**config.mk**
```make
export PLATFORM = asap7
export DESIGN_NAME = regfile_wb_arbiter_flat
export DESIGN_NICKNAME = d
export VERILOG_FILES = /design/src/rtl/regfile_wb_arbiter_if.sv /design/src/rtl/regfile_wb_arbiter.sv /design/src/flat_wrapper.sv
export SDC_FILE = /design/constraint.sdc
export NUM_CORES = 1
export LEC_CHECK = 0
export BUFFER_PORTS_ARGS = -buffer_cell BUFx2_ASAP7_75t_R
export CORE_MARGIN = 2
export CORE_UTILIZATION = 30
export CORNER = TC
export DETAILED_ROUTE_END_ITERATION = 16
export PLACE_DENSITY_LB_ADDON = 0.25
export SYNTH_ARGS = -nofsm -noshare
export SYNTH_HDL_FRONTEND = slang
export SYNTH_SLANG_ARGS = --single-unit
```
**constraint.sdc**
```tcl
# times in ps, capacitances in fF
create_clock -name clk -period 270 [get_ports clk]
set_clock_uncertainty 20 [all_clocks]
set_input_delay 27 -clock clk [delete_from_list [all_inputs] [get_ports clk]]
set_output_delay 27 -clock clk [all_outputs]
set_load 0.5 [all_outputs]
```
**src/rtl/regfile_wb_arbiter_if.sv**
```systemverilog
// Writeback bus between two requesters (A: ALU, B: load) and the register-file write port.
// The master modport belongs to whoever drives the requests; the slave modport belongs to the arbiter.
interface regfile_wb_arbiter_if #(
  parameter int unsigned DATA_W = 64,
  parameter int unsigned ADDR_W = 5
);
  logic              clear;
  logic              a_valid;
  logic [ADDR_W-1:0] a_reg;
  logic [DATA_W-1:0] a_data;
  logic              a_ready;
  logic              b_valid;
  logic [ADDR_W-1:0] b_reg;
  logic [DATA_W-1:0] b_data;
  logic              b_ready;
  logic              RegWrite;
  logic [ADDR_W-1:0] WriteRegister;
  logic [DATA_W-1:0] WriteData;
  logic              busy;

  modport master (
    output clear, a_valid, a_reg, a_data, b_valid, b_reg, b_data,
    input  a_ready, b_ready, RegWrite, WriteRegister, WriteData, busy
  );

  modport slave (
    input  clear, a_valid, a_reg, a_data, b_valid, b_reg, b_data,
    output a_ready, b_ready, RegWrite, WriteRegister, WriteData, busy
  );
endinterface

```
**src/rtl/regfile_wb_arbiter.sv**
```systemverilog
// Sole driver of the register-file write port: a round-robin arbiter for two writeback
// requesters, plus a sweep that zeroes X0..X30 after reset or on a clear pulse.
module regfile_wb_arbiter #(
  parameter int unsigned DATA_W   = 64,
  parameter int unsigned ADDR_W   = 5,
  parameter int unsigned ZERO_REG = 31
) (
  input logic               clk,
  input logic               reset,
  regfile_wb_arbiter_if.slave bus
);

  localparam logic [ADDR_W-1:0] ZeroIdx = ADDR_W'(ZERO_REG);
  localparam logic [ADDR_W-1:0] LastIdx = ADDR_W'(ZERO_REG - 1);

  typedef enum logic [0:0] {StClear, StArb} state_e;

  state_e            state_q;
  logic [ADDR_W-1:0] cnt_q;
  logic              prio_q;  // 0: A wins a tie, 1: B wins a tie
  logic              reg_write_q;
  logic [ADDR_W-1:0] write_register_q;
  logic [DATA_W-1:0] write_data_q;

  logic grant_a;
  logic grant_b;

  always_comb begin
    grant_a = 1'b0;
    grant_b = 1'b0;
    if (state_q == StArb) begin
      grant_a = bus.a_valid && (!bus.b_valid || !prio_q);
      grant_b = bus.b_valid && (!bus.a_valid || prio_q);
    end
  end

  assign bus.a_ready       = grant_a && !bus.clear;
  assign bus.b_ready       = grant_b && !bus.clear;
  assign bus.busy          = (state_q == StClear);
  assign bus.RegWrite      = reg_write_q;
  assign bus.WriteRegister = write_register_q;
  assign bus.WriteData     = write_data_q;

  always_ff @(posedge clk) begin
    if (reset) begin
      state_q          <= StClear;
      cnt_q            <= '0;
      prio_q           <= 1'b0;
      reg_write_q      <= 1'b0;
      write_register_q <= ZeroIdx;
      write_data_q     <= '0;
    end else begin
      unique case (state_q)
        StClear: begin
          if (bus.clear) begin
            // Restart the sweep; this edge issues no write.
            cnt_q       <= '0;
            reg_write_q <= 1'b0;
          end else begin
            reg_write_q      <= 1'b1;
            write_register_q <= cnt_q;
            write_data_q     <= '0;
            cnt_q            <= cnt_q + 1'b1;
            if (cnt_q == LastIdx) state_q <= StArb;
          end
        end
        StArb: begin
          if (bus.clear) begin
            state_q     <= StClear;
            cnt_q       <= '0;
            reg_write_q <= 1'b0;
          end else if (bus.a_ready) begin
            reg_write_q      <= (bus.a_reg != ZeroIdx);
            write_register_q <= bus.a_reg;
            write_data_q     <= bus.a_data;
            prio_q           <= 1'b1;
          end else if (bus.b_ready) begin
            reg_write_q      <= (bus.b_reg != ZeroIdx);
            write_register_q <= bus.b_reg;
            write_data_q     <= bus.b_data;
            prio_q           <= 1'b0;
          end else begin
            reg_write_q <= 1'b0;
          end
        end
      endcase
    end
  end

endmodule

```
**src/flat_wrapper.sv**
```systemverilog
// flat-port wrapper written by rule: the top's interface ports become plain ports
module regfile_wb_arbiter_flat 
#(
  parameter int unsigned DATA_W   = 64,
  parameter int unsigned ADDR_W   = 5,
  parameter int unsigned ZERO_REG = 31
)
  (clk, reset, bus_clear, bus_a_valid, bus_a_reg, bus_a_data, bus_b_valid, bus_b_reg, bus_b_data, bus_a_ready, bus_b_ready, bus_RegWrite, bus_WriteRegister, bus_WriteData, bus_busy);
  regfile_wb_arbiter_if #(.DATA_W(DATA_W), .ADDR_W(ADDR_W)) bus_i ();
  input logic clk;
  input logic reset;
  input wire logic [$bits(bus_i.clear)-1:0] bus_clear;
  input wire logic [$bits(bus_i.a_valid)-1:0] bus_a_valid;
  input wire logic [$bits(bus_i.a_reg)-1:0] bus_a_reg;
  input wire logic [$bits(bus_i.a_data)-1:0] bus_a_data;
  input wire logic [$bits(bus_i.b_valid)-1:0] bus_b_valid;
  input wire logic [$bits(bus_i.b_reg)-1:0] bus_b_reg;
  input wire logic [$bits(bus_i.b_data)-1:0] bus_b_data;
  output wire logic [$bits(bus_i.a_ready)-1:0] bus_a_ready;
  output wire logic [$bits(bus_i.b_ready)-1:0] bus_b_ready;
  output wire logic [$bits(bus_i.RegWrite)-1:0] bus_RegWrite;
  output wire logic [$bits(bus_i.WriteRegister)-1:0] bus_WriteRegister;
  output wire logic [$bits(bus_i.WriteData)-1:0] bus_WriteData;
  output wire logic [$bits(bus_i.busy)-1:0] bus_busy;
  assign bus_i.clear = bus_clear;
  assign bus_i.a_valid = bus_a_valid;
  assign bus_i.a_reg = bus_a_reg;
  assign bus_i.a_data = bus_a_data;
  assign bus_i.b_valid = bus_b_valid;
  assign bus_i.b_reg = bus_b_reg;
  assign bus_i.b_data = bus_b_data;
  assign bus_a_ready = bus_i.a_ready;
  assign bus_b_ready = bus_i.b_ready;
  assign bus_RegWrite = bus_i.RegWrite;
  assign bus_WriteRegister = bus_i.WriteRegister;
  assign bus_WriteData = bus_i.WriteData;
  assign bus_busy = bus_i.busy;
  regfile_wb_arbiter #(.DATA_W(DATA_W), .ADDR_W(ADDR_W), .ZERO_REG(ZERO_REG)) u_core (.clk(clk), .reset(reset), .bus(bus_i));
endmodule
```
==> Word-level counts from Yosys, hierarchy flattened <==
Cells that the tools add are included.
{ "totals": {"in_bits": 143, "elab_cells": 54, "ff_bits": 77, "output_inout_bits": 73} }
{ "classes": {"n_addsub": 1, "n_bitwise": 2, "n_mux": 25, "n_reduce_logical": 13, "eq_ne": 7} }
{ "op_table": {"columns": ["op", "n"], "rows": [
  ["$mux W64", 4],
  ["$pmux W64 S2", 1],
  ["$mux W5", 6],
  ["$pmux W5 S2", 2],
  ["$mux W1", 10],
  ["$ne A5 B5 Y1 const B", 2],
  ["$ne A2 B2 Y1 const B", 3],
  ["$reduce_and A3 Y1", 2],
  ["$add A5 B1 Y5 const B", 1],
  ["$eq A5 B5 Y1 const B", 1],
  ["$logic_and A1 B1 Y1", 4],
  ["$logic_not A1 Y1", 4],
  ["$pmux W1 S2", 2],
  ["$ne A3 B3 Y1 const B", 1],
  ["$logic_or A1 B1 Y1", 2],
  ["$not A1 Y1", 2],
  ["$reduce_bool A2 Y1", 1]
]} }

==> Longest topological paths before layout <==
Gate-level depths: netlist of the first run.
{ "logic_depth": {"word_depth": 9, "depth_mapped": 9, "depth_no_buf": 7} }

==> Worst setup path before layout of the first run <==
Ideal clock, no wire load.
{ "synth_path": {"kind": "register -> register", "startpoint": "register u_core.state_q", "endpoint": "register u_core.write_register_q[2], in the netlist u_core.bus.WriteRegister[2]", "period_less_slack_ps": 267.6, "path_stages_with_launch": 8, "path_slack_ps": 2.4, "required_time_ps": 229.6, "arrival_time_ps": 227.2, "n_path_buf": 2, "setup_ps": 20.4, "cell_sequence": "DFFHQNx1 -> INVx2 -> AND3x1 -> OR2x2 -> BUFx2 -> BUFx2 -> AOI21x1 -> AO221x1"} }
{ "synth_via": {"elab_chain_len": 5, "elab_cells_between_ends": 12, "classes_between": "eq/ne: 3; mux: 5; bitwise: 1; reduce/logical: 3"} }
{ "synth_rtl": {"columns": ["item", "line_no", "source"], "rows": [
  ["from (decl)", "regfile_wb_arbiter.sv:18", "state_e state_q;"],
  ["from (signal assigned)", "regfile_wb_arbiter.sv:46", "state_q <= StClear;"],
  ["from (signal assigned)", "regfile_wb_arbiter.sv:64", "if (cnt_q == LastIdx) state_q <= StArb;"],
  ["from (signal assigned)", "regfile_wb_arbiter.sv:69", "state_q <= StClear;"],
  ["$mux W1", "regfile_wb_arbiter.sv:31", "if (state_q == StArb) begin"],
  ["$logic_and A1 B1 Y1", "regfile_wb_arbiter.sv:37", "assign bus.a_ready = grant_a && !bus.clear;"],
  ["$mux W5", "regfile_wb_arbiter.sv:72", "end else if (bus.a_ready) begin"],
  ["$mux W5", "regfile_wb_arbiter.sv:68", "if (bus.clear) begin"],
  ["$pmux W5 S2", "regfile_wb_arbiter.sv:53", "unique case (state_q)"],
  ["to (signal assigned)", "regfile_wb_arbiter.sv:61", "write_register_q <= cnt_q;"],
  ["to (signal assigned)", "regfile_wb_arbiter.sv:74", "write_register_q <= bus.a_reg;"],
  ["to (signal assigned)", "regfile_wb_arbiter.sv:79", "write_register_q <= bus.b_reg;"],
  ["to (decl)", "regfile_wb_arbiter.sv:22", "logic [ADDR_W-1:0] write_register_q;"]
]} }
Several ways; a longest one is shown, not always the timed one. The select of a mux whose other input is x is not followed.
A chain may end at the register's enable or synchronous reset.

==> Worst setup path in the final report of the first run <==
{ "layout_path": {"startpoint": "register u_core.state_q", "endpoint": "output port bus_b_ready"} }
{ "layout_via": {"elab_chain_len": 2} }
{ "layout_rtl": {"columns": ["item", "line_no", "source"], "rows": [
  ["$mux W1", "regfile_wb_arbiter.sv:31", null],
  ["$logic_and A1 B1 Y1", "regfile_wb_arbiter.sv:38", "assign bus.b_ready = grant_b && !bus.clear;"],
  ["to (decl)", "flat_wrapper.sv:20", "output wire logic [$bits(bus_i.b_ready)-1:0] bus_b_ready;"]
]} }
No other way between the ends.

==> results.md, run 1 <==
- WP data arrival: 230 ps
- Routed Antenna Nets: 0
- Actual slew at the worst max-slew pin: 105 ps
- Clk sinks: 77
- GRT Util Overall: 0.0751
- Mapped Nets: 653
- Unrepaired setup endpoints after global routing: yes
- Detailed Route WL: 2.39 mm
- Largest net degree at the start of global routing: 71
- Multi-input gate area: 31.6 um2
- Post-route setup TNS: -10.2 ps
- Worst R2R Setup Slack: 0.9 ps
- Clock-pin slew on the worst setup and hold paths: 25 ps
- DRC Markers: 0
- Worst path top cell family by delay: flip-flops
- Util after Layout: 0.535
- Root Buffer: BUFx4
- Commonest non-fill, non-tap cell in the layout: BUFx2
- CTS buffer count: 9
- Row count: 52
- Synthesis warning total: 1
- CP Class: reg2out
- DRT Pass-1 Iters: 4
- Pleak: 103 nW
- Core box area: 199 um2
- Max VDD drop: 2990 uV
- Min-delay src: reset
- WP depth: 6
- WL M2: 748 um
- Final Cycle Share: 1.03
- Seq. cell area: 22.5 um2
- Layout Nets: 1,195
- Routed WL per cell: 2.06 um
- Post-Syn Instances: 510
- Io pins: 216
- GPL Wtd Cong: 0.559
- Crit path buffers/inverters: 3
- Fillers: 919
- Req. time, crit path: 223 ps
- Failing checks: setup timing
- Cell Area, Synth: 61.3 um2
- Total gr overflow: 0
- Main synth FF type: DFFHQNx1
- P per Cell Area: 7460 nW/um2
- DP Cell Count: 802
- Worst-skew pair later-pin latency: 65 ps
- H-tree Lvls: 3
- Synthesis-stage register bit count: 77
- WL M4: 213 um
- Cell chain of the critical path: BUFx6f > NOR2x2 > NAND2x1 > AO21x1 > INVx1 > BUFx3
- Normalized max-slew margin: 0.671
- Number of port buffers: 215
- Final std cells w/o fill: 1,161
- CP peak stage delay: 63 ps
- WL M3: 1.22 mm
- Crit path from: u_core.state_q$_SDFF_PP0_
- Final instance area: 107 um2
- Crit Path Max Fanout: 2
- P&R area growth vs syn: 74.1%
- Detail Placement HPWL: 1.51 mm
- Reg2Reg Launch Point: u_core.prio_q$_SDFFE_PP0P_
- Starting Density: 0.307
- Number of global-route vias before repair: 6,299
- Hold path depth: 2
- Avg Inst Size Synth: 0.120 um2
- Critical path's slowest cell: DFFHQNx1
- Pins over their slew limit: 0
- Tot Pwr: 796 uW
- Via density per instance: 6.24
- Via count: 7,240
- Max Clk Rate: 3610 MHz
- First-pass GRT wire length: 3.26 mm
- Clock Tree Buf Depth: 2
- Setup crit end kind: primary output
- Die width: 18.3 um
- Minimum clock period after layout: 277 ps
- Ant. Diodes: 0
- Hold Vio Cnt, Final: 0
- Most frequent cells in the layout: BUFx2 (544), AO21x1 (137), INVx1 (77), DFFHQNx1 (77), AOI21x1 (69)
- Final setup margin: -6.96 ps
- Ys async rst share: 0
- R2R cell count: 6
- CTS tree: built
- Die ar.: 335 um2
- Post-synthesis sequential area ratio: 0.366
- Fraction of layout cells with a size suffix above 1: 0.571
- Dpl ws: 5.74 ps
- Instance area at placement: 78.8 um2
- Hold_ws: 3.04 ps
- Final setup violation count: 2
- Nature of the critical path startpoint: flip-flop
- DR iter-0 viols: 83
- Yosys cell types: 24
- Max cap viols: 0
- Die span in y: 18.3 um
- Status: complete, but fails checks
- Min-delay worst type: in2reg
-- flip-flops by register name, indices dropped and copies added, names as in the netlist --
register,cells
u_core.bus.WriteData,64
u_core.bus.WriteRegister,5
u_core.cnt_q,5
u_core.bus.RegWrite,1
u_core.prio_q,1
u_core.state_q,1
-- cell families after synthesis --
family | Yosys count | synth area share
flip-flops | 77 | 0.366
AND/OR/NAND/NOR | 30 | 0.0450
AO/OA/AOI/OAI | 279 | 0.469
buffers and inverters | 124 | 0.120
-- per-layer routing --
layer	global-route usage	vias up
M3	0.149	513
M6	0	0
M2	0.143	3750
M7	0	-
M4	0.0252	169
M5	0.0517	2
M1	-	2806
-- layout make-up --
| cell class | instances | share of cell area |
|---|---|---|
| clock inverters | 2 | 0.00137 |
| multi-input cells | 309 | 0.296 |
| repair buffers | 576 | 0.416 |
| well taps | 104 | 0.0284 |
| inverters | 79 | 0.0328 |
| clock buffers | 14 | 0.0153 |
| flip-flops and latches | 77 | 0.210 |
-- cells in the mapped netlist (all sizes together), types with 2 or more instances --
master  instances  area [um2]
OAI21          64        7.46
OR2             2       0.175
BUF            45        3.85
AO221           4       0.583
DFFHQN         77        22.5
AND5            2       0.233
AO21          137        12.0
NOR2            6       0.525
OR3             3       0.262
AND3            7       0.612
OA211           2       0.233
NAND2           8       0.758
AOI21          69        8.05
INV            79        3.48
-- report_power, final --
part           switching (mW)  leakage (nW)  internal [mW]
Sequential            0.00857          17.3          0.351
Clock                   0.118          2.18          0.111
Combinational          0.0818          83.5          0.127
Total                   0.208           103          0.588
-- repair_timing --
action,in CTS,in global routing
setup buffers,7,4
hold buffers,167,163
resized for setup,12,5
cloned,1,1
endpoints found under the hold margin,72,65
pin swaps,3,5
endpoints found under the setup margin,2,63
-- path summary, 6_finish.rpt --
kind | to
min | u_core.bus.WriteRegister[1]$_SDFFE_PP1P_
min reg2reg | u_core.bus.WriteData[8]$_SDFFE_PP0P_
max | bus_b_ready
max reg2reg | u_core.bus.WriteRegister[0]$_SDFFE_PP1P_
-- worst register-to-register path, stage by stage (launching register included) --
cell and delay [ps]:
DFFHQNx1 57, OA211x2 40, NAND2x2 18, BUFx4f 25
BUFx24 27, AND3x1 44, OA33x2 26
Power figures use the tool's default switching activity.
==> run 2: changes to the inputs <==
SKIP_CTS_REPAIR_TIMING = 1   (was not set)
==> results.md, run 2 (same netlist as run 1, synthesis figures left out) <==
- Status: complete, but fails checks
- Failing checks: hold timing, setup timing
- Die span in y: 18.3 um
- R2R Path End: u_core.bus.WriteData[41]$_SDFFE_PP0P_
- Min-delay worst type: in2reg
- Detailed Route WL: 2.12 mm
- Detail Placement HPWL: 1.51 mm
- Most frequent cells in the layout: BUFx2 (381), AO21x1 (137), INVx1 (77), DFFHQNx1 (77), AOI21x1 (69)
- Hold_ws: -21.9 ps
- Worst Hold Path EP: u_core.bus.WriteData[61]$_SDFFE_PP0P_
- CP peak stage delay: 57 ps
- Cell chain of the critical path: OA211x2 > NAND2x2 > INVx3 > BUFx12f > BUFx6f
- Hold Vio Cnt, Final: 64
- H-tree Lvls: 3
- Final setup margin: -11.0 ps
- DRC Markers: 0
- Largest net degree at the start of global routing: 71
- Actual slew at the worst max-slew pin: 112 ps
- Max VDD drop: 2960 uV
- Worst path top cell family by delay: flip-flops
- Total gr overflow: 0
- Util after Layout: 0.477
- DRT Pass-1 Iters: 4
- Worst R2R Setup Slack: -3 ps
- Final setup violation count: 13
- Nature of the critical path startpoint: flip-flop
- P per Cell Area: 7950 nW/um2
- Commonest non-fill, non-tap cell in the layout: BUFx2
- GPL Wtd Cong: 0.559
- Ant. Diodes: 0
- Number of global-route vias before repair: 5,431
- Max Clk Rate: 3560 MHz
- Post-route setup TNS: -44.6 ps
- Normalized max-slew margin: 0.649
- CTS buffer count: 9
- Minimum clock period after layout: 281 ps
- Hold path depth: 4
- Critical path's slowest cell: DFFHQNx1
- Final std cells w/o fill: 997
- Setup crit end kind: primary output
- Max cap viols: 0
- Clk sinks: 77
- P&R area growth vs syn: 55.2%
- GRT Util Overall: 0.0681
- Die width: 18.3 um
- Max FFs per register: 64
- Via count: 6,302
- Die ar.: 335 um2
- Fraction of layout cells with a size suffix above 1: 0.495
- Seq. cell area: 22.5 um2
- Crit path buffers/inverters: 3
- WP data arrival: 234 ps
- Routed WL per cell: 2.13 um
- Multi-input gate area: 31.8 um2
- Starting Density: 0.307
- Number of port buffers: 215
- Routed Antenna Nets: 0
- Core box area: 199 um2
- Root Buffer: BUFx4
- Via density per instance: 6.32
- Min-delay src: bus_b_data[61]
- First-pass GRT wire length: 2.92 mm
- DR iter-0 viols: 151
- Fillers: 1,014
- Clock Tree Buf Depth: 2
- DP Cell Count: 802
- Unrepaired setup endpoints after global routing: yes
- Final Cycle Share: 1.04
- Row count: 52
- Clock-pin slew on the worst setup and hold paths: 24 ps
- Req. time, crit path: 223 ps
- Crit Path Max Fanout: 3
- R2R cell count: 8
- Worst-skew pair later-pin latency: 64 ps
- Reg2Reg Launch Point: u_core.prio_q$_SDFFE_PP0P_
- Pins over their slew limit: 0
- Io pins: 216
- CTS tree: built
- CP Class: reg2out
- Pleak: 91.4 nW
- Layout Nets: 1,031
-- run 2: cell types whose count changed in the layout (fill, tap and decap cells not counted), sizes merged --
cell	change
BUF	-164
-- run 2: routing by layer --
| layer | GRT usage | vias to the layer above | routed length (um) |
|---|---|---|---|
| M4 | 0.0270 | 165 | 190 |
| M2 | 0.130 | 3232 | 723 |
| M6 | 0 | 0 | 0 |
| M5 | 0.0512 | 0 | 210 |
| M3 | 0.128 | 427 | 997 |
| M1 | - | 2478 | - |
| M7 | 0 | - | 0 |
-- run 2: power breakdown --
part           leakage, nW  switching, mW  internal (mW)  total (mW)
Clock                 2.18          0.117          0.111       0.228
Sequential            17.3        0.00850          0.351       0.359
Combinational         71.9         0.0697         0.0995       0.169
-- run 2: cell type report --
| class | instances | share of cell area |
|---|---|---|
| timing repair buffer | 412 | 0.342 |
| clock inverter | 2 | 0.00153 |
| multi-input combinational | 309 | 0.335 |
| inverter | 79 | 0.0368 |
| tap | 104 | 0.0319 |
| sequential | 77 | 0.236 |
| clock buffer | 14 | 0.0172 |
-- run 2: worst max path at each step --
stage	from	end	cells past startpoint
2_1_floorplan	u_core.state_q$_SDFF_PP0_	u_core.bus.WriteRegister[2]$_SDFFE_PP1P_	7
3_3_place_gp	u_core.state_q$_SDFF_PP0_	u_core.bus.WriteRegister[0]$_SDFFE_PP1P_	6
3_5_place_dp	u_core.state_q$_SDFF_PP0_	u_core.bus.WriteRegister[0]$_SDFFE_PP1P_	6
4_1_cts	u_core.prio_q$_SDFFE_PP0P_	bus_a_ready	5
5_1_grt	u_core.prio_q$_SDFFE_PP0P_	bus_a_ready	5
6_report	u_core.prio_q$_SDFFE_PP0P_	bus_a_ready	5
-- run 2: worst reg2reg max path, delay by kind of cell (launching register included) --
kind	cells	stage delay, ps
flops	1	57
buf+inv	3	63
simple gates	1	22
compound gates	4	104
-- run 2: through the flow --
step	worst slack (ps)	area, um2	total power, mW
5_1_grt	-23.6	95.1	0.781
6_report	-11.0	95.1	0.756
3_5_place_dp	5.74	78.8	0.497
3_3_place_gp	6.27	78.8	0.496
4_1_cts	-40.2	80.6	0.717
2_1_floorplan	2.41	61.3	0.429
